<file path="src/rtl/smb_bidir_bypass_ch.sv">
// N_CH independent open-drain bypass channels between side A and side B.
// Each channel has a synchroniser, a glitch filter, an ownership FSM, a hold-off and a stuck-low timeout.
module smb_bidir_bypass_ch #(
  parameter int N_CH        = 4,
  parameter int FILTER_LEN  = 3,
  parameter int HOLDOFF_CYC = 4,
  parameter int TIMEOUT_CYC = 50000
) (
  input  logic            iClk,
  input  logic            iRst_n,
  input  logic [N_CH-1:0] iEnable,
  input  logic [N_CH-1:0] iA_in,
  input  logic [N_CH-1:0] iB_in,
  output logic [N_CH-1:0] oA_drive_low,
  output logic [N_CH-1:0] oB_drive_low,
  input  logic [N_CH-1:0] iClrStuck,
  output logic [N_CH-1:0] oStuck,
  output logic [N_CH-1:0] oBusy
);

  localparam int TW = $clog2(TIMEOUT_CYC + 1);
  localparam logic [TW-1:0] T_MAX  = TW'(TIMEOUT_CYC);
  localparam logic [TW-1:0] T_LAST = TW'(TIMEOUT_CYC - 1);
  localparam logic [3:0]    F_LEN  = 4'(FILTER_LEN);
  localparam logic [7:0]    H_LEN  = 8'(HOLDOFF_CYC);

  typedef enum logic [2:0] {IDLE, A_OWNS, B_OWNS, HOLDOFF, STUCK} state_t;

  function automatic logic [TW-1:0] sat_inc(input logic [TW-1:0] v);
    return (v == T_MAX) ? v : v + 1'b1;
  endfunction

  // Returns {next filtered level, next run counter}.
  function automatic logic [4:0] filt_step(input logic sync, input logic filt,
                                           input logic [3:0] cnt);
    logic [3:0] inc;
    inc = cnt + 4'd1;
    if (sync == filt)      return {filt, 4'd0};
    else if (inc == F_LEN) return {sync, 4'd0};
    else                   return {filt, inc};
  endfunction

  for (genvar i = 0; i < N_CH; i++) begin : g_ch
    logic [1:0]    sync_a, sync_b;
    logic          filt_a, filt_b;
    logic [3:0]    fcnt_a, fcnt_b;
    logic [4:0]    fstep_a, fstep_b;
    state_t        state, state_nx;
    logic          a_drv, b_drv, a_drv_nx, b_drv_nx;
    logic          busy, stuck, stuck_nx, stuck_set;
    logic [TW-1:0] tcnt, tcnt_nx;
    logic [7:0]    hcnt, hcnt_nx;

    assign fstep_a = filt_step(sync_a[1], filt_a, fcnt_a);
    assign fstep_b = filt_step(sync_b[1], filt_b, fcnt_b);

    // Stage p0/p1: two-flop synchroniser; filtered level follows after FILTER_LEN stable cycles
    always_ff @(posedge iClk or negedge iRst_n) begin
      if (!iRst_n) begin
        sync_a <= 2'b11;
        sync_b <= 2'b11;
        filt_a <= 1'b1;
        filt_b <= 1'b1;
        fcnt_a <= 4'd0;
        fcnt_b <= 4'd0;
      end else begin
        sync_a <= {sync_a[0], iA_in[i]};
        sync_b <= {sync_b[0], iB_in[i]};
        {filt_a, fcnt_a} <= fstep_a;
        {filt_b, fcnt_b} <= fstep_b;
      end
    end

    always_comb begin
      state_nx  = state;
      a_drv_nx  = 1'b0;
      b_drv_nx  = 1'b0;
      tcnt_nx   = tcnt;
      hcnt_nx   = hcnt;
      stuck_set = 1'b0;
      if (!iEnable[i]) begin
        state_nx = IDLE;
      end else begin
        case (state)
          IDLE: begin
            if (!filt_a) begin
              state_nx = A_OWNS;
              b_drv_nx = 1'b1;
              tcnt_nx  = '0;
            end else if (!filt_b) begin
              state_nx = B_OWNS;
              a_drv_nx = 1'b1;
              tcnt_nx  = '0;
            end
          end
          // The far side only echoes our own drive while we own the bus, so it is ignored.
          A_OWNS: begin
            tcnt_nx = sat_inc(tcnt);
            if (filt_a) begin
              state_nx = HOLDOFF;
              hcnt_nx  = H_LEN;
            end else if (tcnt >= T_LAST) begin
              state_nx  = STUCK;
              stuck_set = 1'b1;
            end else begin
              b_drv_nx = 1'b1;
            end
          end
          B_OWNS: begin
            tcnt_nx = sat_inc(tcnt);
            if (filt_b) begin
              state_nx = HOLDOFF;
              hcnt_nx  = H_LEN;
            end else if (tcnt >= T_LAST) begin
              state_nx  = STUCK;
              stuck_set = 1'b1;
            end else begin
              a_drv_nx = 1'b1;
            end
          end
          HOLDOFF: begin
            if (hcnt == 8'd0) state_nx = IDLE;
            else              hcnt_nx  = hcnt - 8'd1;
          end
          STUCK: begin
            if (filt_a && filt_b) state_nx = IDLE;
          end
          default: state_nx = IDLE;
        endcase
      end
      stuck_nx = stuck_set ? 1'b1 : (iClrStuck[i] ? 1'b0 : stuck);
    end

    // Stage p2: registered state, drives and flags
    always_ff @(posedge iClk or negedge iRst_n) begin
      if (!iRst_n) begin
        state <= IDLE;
        a_drv <= 1'b0;
        b_drv <= 1'b0;
        busy  <= 1'b0;
        stuck <= 1'b0;
        tcnt  <= '0;
        hcnt  <= 8'd0;
      end else begin
        state <= state_nx;
        a_drv <= a_drv_nx;
        b_drv <= b_drv_nx;
        busy  <= (state_nx != IDLE);
        stuck <= stuck_nx;
        tcnt  <= tcnt_nx;
        hcnt  <= hcnt_nx;
      end
    end

    assign oA_drive_low[i] = a_drv;
    assign oB_drive_low[i] = b_drv;
    assign oStuck[i]       = stuck;
    assign oBusy[i]        = busy;
  end

endmodule
</file>
<file path="config.mk">
export PLATFORM = asap7
export DESIGN_NAME = smb_bidir_bypass_ch
export DESIGN_NICKNAME = d
export VERILOG_FILES = /design/src/rtl/smb_bidir_bypass_ch.sv
export SDC_FILE = /design/constraint.sdc
export NUM_CORES = 1
export LEC_CHECK = 0
export BUFFER_PORTS_ARGS = -buffer_cell BUFx4_ASAP7_75t_R
export CORE_UTILIZATION = 60
export CORNER = WC
export CTS_BUF_LIST = BUFx2_ASAP7_75t_R
export DETAILED_ROUTE_END_ITERATION = 16
export PLACE_DENSITY = 0.81
export SYNTH_ARGS = -nofsm -noshare
export SYNTH_HDL_FRONTEND = slang
export SYNTH_SLANG_ARGS = --single-unit
</file>
<file path="constraint.sdc">
# times in ps, capacitances in fF
create_clock -name iClk -period 630 [get_ports iClk]
set_input_delay 157.5 -clock iClk [delete_from_list [all_inputs] [get_ports iClk]]
set_output_delay 157.5 -clock iClk [all_outputs]
set_load 1 [all_outputs]
</file>
Word level (Yosys, flattened, before mapping):

Index checks and enable logic that the tools add are counted.

* equal/unequal tests: 56
* bitwise gates (word level): 8
* add/subtract/negate cells: 16
* $lt $le $gt $ge: 4
* reductions and logical operators: 48
* muxes and demuxes: 152

Operators by type and width (number)
* 2-to-1 mux 16 bit: 12
* one-hot mux 16 bit (2 select lines): 4
* 2-to-1 mux 3 bit: 32
* 2-to-1 mux 8 bit: 12
* one-hot mux 8 bit (3 select lines): 4
* adder 16 x 1 -> 16 bit, second input constant: 4
* == test 16 bit, second input constant: 4
* greater-or-equal comparator 16 bit, second input constant: 4
* 2-to-1 mux 4 bit: 16
* one-hot mux 3 bit (5 select lines): 4
* 2-to-1 mux 1 bit: 56
* adder 4 x 1 -> 4 bit, second input constant: 8
* == test 4 x 2 -> 1 bit, second input constant: 8
* zero test 8 bit: 4
* != test 2 bit, second input constant: 16
* subtractor 8 x 1 -> 8 bit, second input constant: 4
* == test 3 x 2 -> 1 bit, second input constant: 8
* one-hot mux 1 bit (2 select lines): 12
* nonzero test 3 bit: 8
* AND reduction 5 bit: 4
* AND reduction 2 bit: 8
* AND reduction 4 bit: 4
* nonzero test 2 bit: 8
* == test 3 x 1 -> 1 bit, second input constant: 4
* 7 further kinds: 36

* word-level logic and storage cells: 336
* output and inout bits: 16
* flip-flop bits (word level): 180
* input bits: 18

Logic depth before layout (Yosys ltp):

Gate-level depths: netlist of the first run.

* word-level depth: 6
* depth in mapped cells: 9
* depth with buffers taken out: 6

Worst setup path before layout of the first run:

Ideal clock, no wire load.

* path kind: input to register
* from: input port iEnable[3]
* to: register g_ch[3].tcnt[15]
* path buffers: 1
* library setup time: 34.0 ps
* required time: 596.0 ps
* setup slack: 92.4 ps
* arrival: 503.6 ps
* cell stages on the path: 7
* path through: BUFx2 > OA211x2 > OAI21x1 > OR5x1 > OR4x1 > XOR2x2 > AND2x2

* longest elaborated chain between the ends: 1

Ends and longest elaborated chain
* from (decl): RTL line 11 `input logic [N_CH-1:0] iEnable,`
* AND reduction 4 bit (no source line)
* to (signal assigned): RTL line 150 `tcnt <= tcnt_nx;`
* to (decl): RTL line 51 `logic [TW-1:0] tcnt, tcnt_nx;`

Every way passes these cells.
A chain may end at the register's enable or synchronous reset.

Worst setup path after layout of the first run:

* from: register g_ch[2].state[1]
* to: register g_ch[2].tcnt[9]

* longest elaborated chain between the ends: 4
* elaborated cells on any way between the ends: 9
* those cells by class: 4 x eq/ne; 1 x mux; 4 x reduce/logical

Ends and longest elaborated chain
* from (decl): RTL line 48 `state_t state, state_nx;`
* from (signal assigned): RTL line 145 `state <= state_nx;`
* == test 3 x 2 -> 1 bit / == test 3 x 1 -> 1 bit (equally long branches): RTL line 84 `case (state)`
* OR reduction 2 bit (no source line)
* != test 2 bit (no source line) / nonzero test 2 bit (equally long branches)
* AND reduction 4 bit (no source line)
* to (signal assigned): RTL line 150
* to (decl): RTL line 51

Several ways; a longest one is shown, not always the timed one.

==> results of run 1 <==
==> cells by family after synthesis <==
kind of cell	count (synthesis)	synth area share, %
flops	180	48.4
simple gates	365	24.2
xor+xnor	38	4.32
compound gates	205	16.1
other cells	1	0.0310
buf+inv	172	6.94
==> stage by stage <==
step	hold WS [ps]	power (mW)	instances	utilization (%)
floorplan	67.2	0.684	1140	-
global placement	67.6	0.706	1229	65.5
detailed placement	67.9	0.711	1229	65.5
CTS	4.33	0.836	1260	66.8
global route	0.0509	0.870	1264	66.9
finish	16.8	0.836	1264	66.9
==> Yosys cell counts, types with 15 or more instances <==
cell type      n
DFFASRHQNx1  180
INVx1        105
AND3x1        77
AND2x2        59
BUFx2         58
NAND2x1       57
OAI21x1       55
OR3x1         50
AO21x1        47
XOR2x2        36
OA21x2        33
AND4x1        30
OA211x2       27
OR4x1         22
AOI21x1       17
NOR2x1        17
OR2x2         16
OR5x1         15
==> worst max path at each step <==
stage,startpoint,to,slack (ps),depth (start not counted)
global placement,iEnable[3],g_ch[3].tcnt[15]$_DFFE_PN0P_,83,7
detailed placement,iEnable[0],g_ch[0].tcnt[9]$_DFFE_PN0P_,78,6
global route,g_ch[2].state[1]$_DFF_PN0_,g_ch[2].tcnt[9]$_DFFE_PN0P_,50,5
CTS,g_ch[2].state[1]$_DFF_PN0_,g_ch[2].tcnt[9]$_DFFE_PN0P_,70,5
finish,g_ch[2].state[1]$_DFF_PN0_,g_ch[2].tcnt[9]$_DFFE_PN0P_,65,5
floorplan,iEnable[3],g_ch[3].tcnt[15]$_DFFE_PN0P_,92,7
==> area by class of cell <==
cell class / instances / area, µm² / area share [%]
Sequential cell: 180 / 68.2 / 44.1
Multi-Input combinational cell: 608 / 63.0 / 40.8
Tie cell: 180 / 7.87 / 5.09
Timing Repair Buffer: 48 / 4.67 / 3.02
Inverter: 105 / 4.59 / 2.97
Tap cell: 112 / 3.27 / 2.11
Clock inverter: 14 / 1.71 / 1.10
Clock buffer: 17 / 1.24 / 0.802
==> flip-flops by register name (all words and copies together), names as in the netlist, 8 cells and up <==
| register | cells |
|---|---|
| g_ch.state | 12 |
| g_ch.fcnt_a | 16 |
| g_ch.fcnt_b | 16 |
| g_ch.tcnt | 64 |
| g_ch.sync_b | 8 |
| g_ch.hcnt | 32 |
| g_ch.sync_a | 8 |
==> where the power goes <==
group          switching [mW]  internal (mW)  total [mW]
combinational           0.174          0.192       0.367
sequential             0.0765          0.264       0.341
clock                  0.0953         0.0326       0.128
total                   0.346          0.488       0.836
==> cells in the final DEF (no fill, tap or decap), drive strengths merged, types with 3 or more instances in the layout <==
master / n
AND2: 59
AOI21: 17
NOR3: 3
AO21: 47
OR4: 23
AND4: 30
NAND3: 4
TIEHI: 180
NOR2: 17
OR2: 17
NAND2: 57
OR3: 50
AO32: 4
AND3: 77
AO221: 3
XOR2: 36
BUF: 65
DFFASRHQN: 180
AND5: 11
OR5: 17
INV: 117
AO22: 9
OAI22: 7
OA211: 27
OAI21: 55
OA21: 33
==> worst register-to-register path, stage by stage (launching register included) <==
cell         delay, ps
DFFASRHQNx1        158
OR2x2               63
AND3x1              43
OAI21x1             46
OR5x1              147
OA211x2            100
==> layer usage <==
metal	vias to the layer above	wire length, µm	global-route usage, %
M1	3489	-	-
M2	5161	808	20.0
M3	416	1130	18.4
M4	46	132	2.00
M5	0	33	1.68
M6	0	0	0
M7	-	0	0
==> flow_summary_export.csv, run 1 <==
group,metric,value,unit
outcome,status,"finished, final reports clean",
synthesis,synth_top_flop_cell,"DFFASRHQNx1",
global_route,grt_max_degree,42,
routing,drt-total-wl,2100,µm
critical_path,crit_fanout,16,
global_route,grt-ovfl-total,0,
routing,drt_first_pass_iters,4,
synthesis,yosysWarnings,1,
routing,drc,0,
placement,dp_slack,78.0,ps
cells_and_area,drive_gt1_share,22.5,%
cells_and_area,n_fill_cell,1225,
sta,rsz0062_at_grt,"no",
sta,max_slew_margin,40.2,%
clock_network,cts_setup_buffers,0,
run,cap_violations,0,
critical_path,rr_worst_depth,5,
clock_network,cts_tree,"built",
sta,fin_ws,65.1,ps
clock_network,cts_max_level,4,
critical_path,critPathTopFamily,"simple AND/OR/NAND/NOR gates",
pwr,powerDensity,5410,mW/mm²
floorplanning,die_x,17.3,µm
clock_network,clock_path_buffers,2,
critical_path,critPathLaunchType,"flop",
critical_path,critPathBufInv,0,
placement,post-dp-hpwl,1520,µm
sta,fmax,1.77,GHz
critical_path,arrival,698,ps
critical_path,endpoint_kind,"flop",
pwr,ir_drop,2470,µV
sta,worstMarginPinSlew,191,ps
floorplanning,start_util,61.0,%
clock_network,path_clk_slew,79,ps
synthesis,synth_cell_types,35,
synthesis,netlist.area_leader.share,48.4,%
floorplanning,io_pins,34,
synthesis,synthesis.area,141,µm²
critical_path,path_cells,"OR2x2 -> AND3x1 -> OAI21x1 -> OR5x1 -> OA211x2",
routing,wire_per_inst,1.66,µm
synthesis,yosysTopAreaCell,"DFFASRHQNx1",
synthesis,syn_avg_cell_area,0.147,µm²
sta,hold_violations,0,
critical_path,cp.required,763,ps
synthesis,synthArstFlopShare,100,%
routing,drt_iter0_drc,293,
synthesis,ys_top_cells_by_area,"DFFASRHQNx1, AND3x1, OAI21x1",
cells_and_area,antennaDiodeCount,0,
min_path,worstHoldStart,"iB_in[2]",
critical_path,timing.rr.start,"g_ch[2].state[1]$_DFF_PN0_",
routing,drtAntennaViolNets,0,
critical_path,critical-path-slowest-cell,"DFFASRHQNx1",
pwr,cellLeakagePower,1500,nW
synthesis,ys_seq_elements,180,
synthesis,ys_seq_area_share,48.4,%
clock_network,clkSinkCount,180,
placement,dpl-instance-area,151,µm²
floorplanning,die_y,17.3,µm
min_path,hold_depth,1,
placement,port_buffers,33,
critical_path,reg2reg_slack,65,ps
critical_path,critPathKind,"flop to flop",
cells_and_area,finalInstanceArea,155,µm²
clock_network,clockRootBuffer,"BUFx2",
min_path,hold_path_end,"g_ch[2].sync_b[0]$_DFF_PN1_",
floorplanning,num_rows,56,
clock_network,postCtsResizedCells,0,
global_route,grt_pass1_vias,8237,
sta,min_period_over_period,89.7,%
global_route,track_usage,8.59,%
min_path,min_path_type,"input pin to flop",
sta,finalCriticalPeriod,565,ps
routing,routed-via-count,9112,
critical_path,r2r-end,"g_ch[2].tcnt[9]$_DFFE_PN0P_",
sta,finalSetupViolCount,0,
routing,viasPerCell,7.21,
clock_network,cts_hold_buffers,0,
sta,maxSlewViolCount,0,
cells_and_area,nets,1158,
floorplanning,die_area,300,µm²
placement,gp_congestion,0.563,
critical_path,crit_path_max_incr_delay,158,ps
synthesis,synthCells,961,
clock_network,numCtsBuffers,17,
sta,setup-tns-final,0,ps
sta,finClkSkew,17.5,ps
cells_and_area,syn2layout_area_growth,9.58,%
clock_network,worstSkewPairLatency,141,ps
floorplanning,core_area,231,µm²
global_route,grt_pass1_wl,3570,µm
(Power assumes the default switching activity.)
==> inputs of run 2 (changes only) <==
--- a/config.mk
+++ b/config.mk
@@ -5,12 +5,12 @@
 export SDC_FILE = /design/constraint.sdc
 export NUM_CORES = 1
 export LEC_CHECK = 0
-export BUFFER_PORTS_ARGS = -buffer_cell BUFx4_ASAP7_75t_R
 export CORE_UTILIZATION = 60
 export CORNER = WC
 export CTS_BUF_LIST = BUFx2_ASAP7_75t_R
 export DETAILED_ROUTE_END_ITERATION = 16
-export PLACE_DENSITY = 0.81
+export DONT_BUFFER_PORTS = 1
+export PLACE_DENSITY = 0.79
 export SYNTH_ARGS = -nofsm -noshare
 export SYNTH_HDL_FRONTEND = slang
 export SYNTH_SLANG_ARGS = --single-unit
==> run 2 against run 1 <==
  * Sequential share of layout area is 0.46 points higher
  * First-iteration DRC count down 19%
  * Register-to-register slack worse by 3 ps
  * Critical path type unchanged
  * Clock power hardly changed
  * Via count is 1.1% lower
  * Largest cell class unchanged
  * Clock skew fell by 2.7 ps
==> flow_summary_export.csv, run 2 (same netlist as run 1, synthesis figures left out) <==
group,metric,value,unit
outcome,status,"finished, final reports clean",
floorplanning,start_util,61.0,%
sta,setup-tns-final,0,ps
critical_path,crit_end,"g_ch[0].tcnt[8]$_DFFE_PN0P_",
critical_path,r2r-end,"g_ch[0].tcnt[8]$_DFFE_PN0P_",
critical_path,critPathLaunch,"g_ch[0].state[1]$_DFF_PN0_",
floorplanning,core_area,231,µm²
cells_and_area,regMostFlops,"g_ch.tcnt",
cells_and_area,nets,1143,
routing,drt_iter0_drc,238,
clock_network,cts_hold_buffers,15,
global_route,grt_pass1_vias,8142,
sta,rsz0062_at_grt,"no",
critical_path,reg2reg_slack,62,ps
critical_path,arrival,672,ps
clock_network,clkSinkCount,180,
clock_network,worstSkewPairLatency,137,ps
cells_and_area,syn2layout_area_growth,8.46,%
cells_and_area,antennaDiodeCount,0,
placement,numPlacedInstances,1190,
cells_and_area,largest_reg_flops,64,
clock_network,clock_path_buffers,2,
sta,finalCriticalPeriod,568,ps
cells_and_area,finalInstanceArea,153,µm²
routing,routed-via-count,9012,
sta,max_slew_margin,45.2,%
pwr,ir_drop,2310,µV
critical_path,critPathBufInv,1,
routing,drt_first_pass_iters,4,
placement,port_buffers,0,
clock_network,cts_tree,"built",
cells_and_area,stdcell_count,1250,
critical_path,rr_worst_depth,6,
critical_path,cp_num_cells,6,
global_route,grt_pass1_wl,3570,µm
clock_network,cts_setup_buffers,0,
floorplanning,die_x,17.3,µm
pwr,cellLeakagePower,1450,nW
routing,viasPerCell,7.21,
floorplanning,io_pins,34,
routing,drtAntennaViolNets,0,
pwr,powerDensity,5390,mW/mm²
sta,min_period_over_period,90.2,%
sta,worstMarginPinSlew,175,ps
floorplanning,die_y,17.3,µm
critical_path,timing.rr.start,"g_ch[0].state[1]$_DFF_PN0_",
cells_and_area,reg_top3,"g_ch.tcnt x64, g_ch.hcnt x32",
sta,finalSetupViolCount,0,
critical_path,critPathTopFamily,"simple AND/OR/NAND/NOR gates",
critical_path,critical-path-slowest-cell,"DFFASRHQNx1",
cells_and_area,drive_gt1_share,21.5,%
critical_path,endpoint_kind,"flop",
placement,post-dp-hpwl,1410,µm
sta,hold_violations,0,
sta,maxSlewViolCount,0,
clock_network,numCtsBuffers,17,
min_path,min_path_type,"input pin to flop",
critical_path,crit_fanout,16,
global_route,grt-ovfl-total,0,
critical_path,critPathKind,"flop to flop",
cells_and_area,layout_common_cells,"DFFASRHQNx1, TIEHIx1, INVx1",
critical_path,cp.required,734,ps
clock_network,path_clk_slew,73,ps
sta,finClkSkew,14.8,ps
critical_path,critPathLaunchType,"flop",
global_route,grt_max_degree,181,
placement,dpl-instance-area,147,µm²
global_route,track_usage,8.60,%
clock_network,cts_max_level,4,
floorplanning,die_area,300,µm²
routing,wire_per_inst,1.66,µm
critical_path,path_cells,"INVx1 -> OR4x1 -> NAND2x1 -> OR5x1 -> OAI21x1 -> AOI21x1",
routing,drt-total-wl,2070,µm
min_path,worstHoldStart,"iClrStuck[3]",
run,cap_violations,0,
clock_network,clockRootBuffer,"BUFx2",
sta,fmax,1.76,GHz
routing,drc,0,
critical_path,crit_path_max_incr_delay,147,ps
placement,gp_congestion,0.542,
floorplanning,num_rows,56,
run 2: through the flow:
| step | utilization, % | total power [mW] | hold WS, ps | setup WS, ps |
|---|---|---|---|---|
| 5_1_grt | 66.2 | 0.861 | 1.06 | 39.0 |
| 6_report | 66.2 | 0.824 | 16.5 | 61.6 |
| 4_1_cts | 65.5 | 0.824 | 0.0702 | 66.4 |
| 3_3_place_gp | 63.8 | 0.686 | 67.6 | 87.0 |
| 3_5_place_dp | 63.8 | 0.692 | 68.3 | 80.6 |
| 2_1_floorplan | - | 0.684 | 67.2 | 92.4 |
run 2: worst min-delay path by stage:
stage	end	slack, ps	depth (start not counted)
finish	g_ch[3].stuck$_DFFE_PN0P_	17	2
global route	g_ch[3].stuck$_DFFE_PN0P_	1	2
CTS	g_ch[0].sync_b[0]$_DFF_PN1_	0.07	1
detailed placement	g_ch[1].sync_b[1]$_DFF_PN1_	68	1
global placement	g_ch[0].sync_b[1]$_DFF_PN1_	68	1
floorplan	g_ch[0].sync_a[1]$_DFF_PN1_	67	1
run 2: worst reg2reg max path: cells and delay by family (launching register included):
family                 cells  stage delay, ps
flip-flops                 1             147
AND/OR/NAND/NOR            3             259
buffers and inverters      1              64
AO/OA/AOI/OAI              2              70
run 2: final cells by class:
class | count | area [µm²]
tap | 112 | 3.27
tie | 180 | 7.87
multi-input combinational | 608 | 63.0
clock buffer | 17 | 1.24
inverter | 105 | 4.59
fill | 1219 | 78.1
sequential | 180 | 68.2
timing repair buffer | 33 | 3.27
clock inverter | 15 | 1.52
run 2: where the power goes:
| part | internal, mW | total [mW] | switching, mW | leakage [nW] |
|---|---|---|---|---|
| logic | 0.183 | 0.355 | 0.171 | 1050 |
| registers | 0.264 | 0.341 | 0.0768 | 364 |
| clock network | 0.0324 | 0.128 | 0.0954 | 37.0 |
| total | 0.480 | 0.824 | 0.343 | 1450 |
run 2: routing by layer:
| layer | up-vias | wire length (µm) | global-route usage [%] |
|---|---|---|---|
| M4 | 41 | 159 | 2.19 |
| M3 | 420 | 1080 | 17.9 |
| M7 | - | 0 | 0 |
| M5 | 0 | 34 | 1.66 |
| M6 | 0 | 0 | 0 |
| M1 | 3460 | - | - |
| M2 | 5091 | 792 | 20.5 |
==> inputs of run 3 (changes only) <==
--- a/config.mk
+++ b/config.mk
@@ -10,6 +10,7 @@
 export CTS_BUF_LIST = BUFx2_ASAP7_75t_R
 export DETAILED_ROUTE_END_ITERATION = 16
 export DONT_BUFFER_PORTS = 1
+export MAX_ROUTING_LAYER = M5
 export PLACE_DENSITY = 0.79
 export SYNTH_ARGS = -nofsm -noshare
 export SYNTH_HDL_FRONTEND = slang
==> run 3 against run 2 <==
  * Highest routed layer unchanged
  * Sequential share of layout area fell by 0.059 points
  * Flip-flop and latch count did not move
  * Register-to-register slack improved by 2 ps
  * Core utilization rose by 0.088 points
  * Critical path depth did not move
  * Setup slack improved by 2.1 ps
  * Clock power barely moved
  * Largest power group unchanged
  * Critical endpoint unchanged
  * Via count fell by 1.4%
==> flow_summary_export.csv, run 3 (same netlist as run 1, synthesis figures left out) <==
group,metric,value,unit
cells_and_area,layout_common_cells,"DFFASRHQNx1, TIEHIx1, INVx1",
clock_network,cts_setup_buffers,0,
global_route,use_m4,2.22,%
placement,post-dp-hpwl,1400,µm
global_route,grt_pass1_wl,3540,µm
routing,wire_per_inst,1.66,µm
floorplanning,core_area,231,µm²
placement,numPlacedInstances,1190,
critical_path,critPathLaunch,"g_ch[0].state[1]$_DFF_PN0_",
critical_path,cp.required,732,ps
sta,min_period_over_period,89.9,%
global_route,grt_max_degree,177,
routing,drt_iter0_drc,272,
routing,drtAntennaViolNets,0,
global_route,grt.m2_usage,20.9,%
clock_network,cts_max_level,4,
global_route,track_usage,11.1,%
placement,port_buffers,0,
sta,fmax,1.77,GHz
min_path,min_path_type,"input pin to asynchronous set/reset pin",
outcome,status,"finished, final reports clean",
sta,hold_ws,16.0,ps
sta,finClkSkew,15.6,ps
clock_network,cts_tree,"built",
cells_and_area,stdcell_count,1250,
pwr,ir_drop,2020,µV
global_route,grt_pass1_vias,8046,
cells_and_area,regMostFlops,"g_ch.tcnt",
clock_network,clkSinkCount,180,
sta,finalCriticalPeriod,566,ps
critical_path,endpoint_kind,"flop",
cells_and_area,reg_top3,"g_ch.tcnt x64, g_ch.hcnt x32",
routing,viasPerCell,7.11,
cells_and_area,antennaDiodeCount,0,
critical_path,crit_fanout,16,
clock_network,path_clk_slew,73,ps
clock_network,clock_path_buffers,2,
sta,worstMarginPinSlew,177,ps
critical_path,path_cells,"INVx1 -> OR4x1 -> NAND2x1 -> OR5x1 -> OAI21x1 -> AOI21x1",
critical_path,critPathTopFamily,"simple AND/OR/NAND/NOR gates",
sta,maxSlewViolCount,0,
global_route,m3_usage,17.3,%
sta,rsz0062_at_grt,"no",
placement,gp_congestion,0.596,
routing,drt_first_pass_iters,4,
floorplanning,start_util,61.0,%
critical_path,critical-path-slowest-cell,"DFFASRHQNx1",
cells_and_area,syn2layout_area_growth,8.60,%
clock_network,clockRootBuffer,"BUFx2",
routing,routed-via-count,8888,
pwr,powerDensity,5380,mW/mm²
floorplanning,num_rows,56,
routing,drt-total-wl,2080,µm
floorplanning,io_pins,34,
run,cap_violations,0,
cells_and_area,nets,1143,
clock_network,cts_hold_buffers,12,
floorplanning,die_x,17.3,µm
sta,max_slew_margin,44.6,%
critical_path,crit_path_max_incr_delay,148,ps
routing,drc,0,
critical_path,arrival,669,ps
global_route,grt-ovfl-total,0,
floorplanning,die_area,300,µm²
sta,setup-tns-final,0,ps
cells_and_area,drive_gt1_share,21.5,%
critical_path,timing.rr.start,"g_ch[0].state[1]$_DFF_PN0_",
critical_path,critPathLaunchType,"flop",
global_route,grt.busiest_layer,"M2",
pwr,cellLeakagePower,1450,nW
clock_network,numCtsBuffers,17,
cells_and_area,largest_reg_flops,64,
clock_network,worstSkewPairLatency,136,ps
floorplanning,die_y,17.3,µm
sta,finalSetupViolCount,0,
sta,hold_violations,0,
critical_path,critPathBufInv,1,
critical_path,critPathKind,"flop to flop",
cells_and_area,finalCoreUtilization,66.3,%
cells_and_area,n_fill_cell,1191,
## run 3: cell count changes in the layout (fill, tap and decap cells not counted)
cell,change
INVx4,-1
CKINVDCx6p67,+1
INVx6,-2
INVx3,+4
INVx2,-2
## run 3: worst paths after layout
check / to / slack [ps] / depth (start not counted)
setup / recovery: g_ch[0].tcnt[8]$_DFFE_PN0P_ / 64 / 6
hold / removal: g_ch[0].filt_a$_DFFE_PN1P_ / 16 / 1
setup reg to reg: g_ch[0].tcnt[8]$_DFFE_PN0P_ / 64 / 6
hold reg to reg: g_ch[2].sync_a[1]$_DFF_PN1_ / 51 / 1
max in group asynchronous: g_ch[0].sync_b[1]$_DFF_PN1_ / 408 / 3
min in group iClk: g_ch[0].stuck$_DFFE_PN0P_ / 17 / 2
## run 3: per-stage QoR
stage	setup WS [ps]	total power [mW]	cell area, µm²
CTS	63.6	0.823	151
finish	63.7	0.824	153
global placement	87.2	0.686	147
floorplan	92.4	0.684	149
global route	29.1	0.861	153
detailed placement	78.3	0.692	147
## run 3: cell type report
type                       instances  area [µm²]  area share, %
clock buffer                      17        1.24          0.809
tie                              180        7.87           5.14
clock inverter                    15        1.72           1.12
sequential                       180        68.2           44.5
inverter                         105        4.59           3.00
multi-input combinational        608        63.0           41.1
timing repair buffer              33        3.27           2.13
tap                              112        3.27           2.13
## run 3: metal layers
| metal | part of all wire (%) | wire length (µm) | vias to the layer above |
|---|---|---|---|
| M5 | 1.7 | 36 | 0 |
| M1 | - | - | 3460 |
| M2 | 39 | 811 | 4985 |
| M3 | 52 | 1070 | 400 |
| M4 | 7.6 | 158 | 43 |
| M6 | 0 | 0 | 0 |
| M7 | 0 | 0 | - |
## run 3: report_power, final
part	leakage, nW	internal, mW	switching (mW)
clock network	36.6	0.0325	0.0954
logic	1050	0.183	0.171
registers	364	0.264	0.0763
total	1450	0.480	0.343
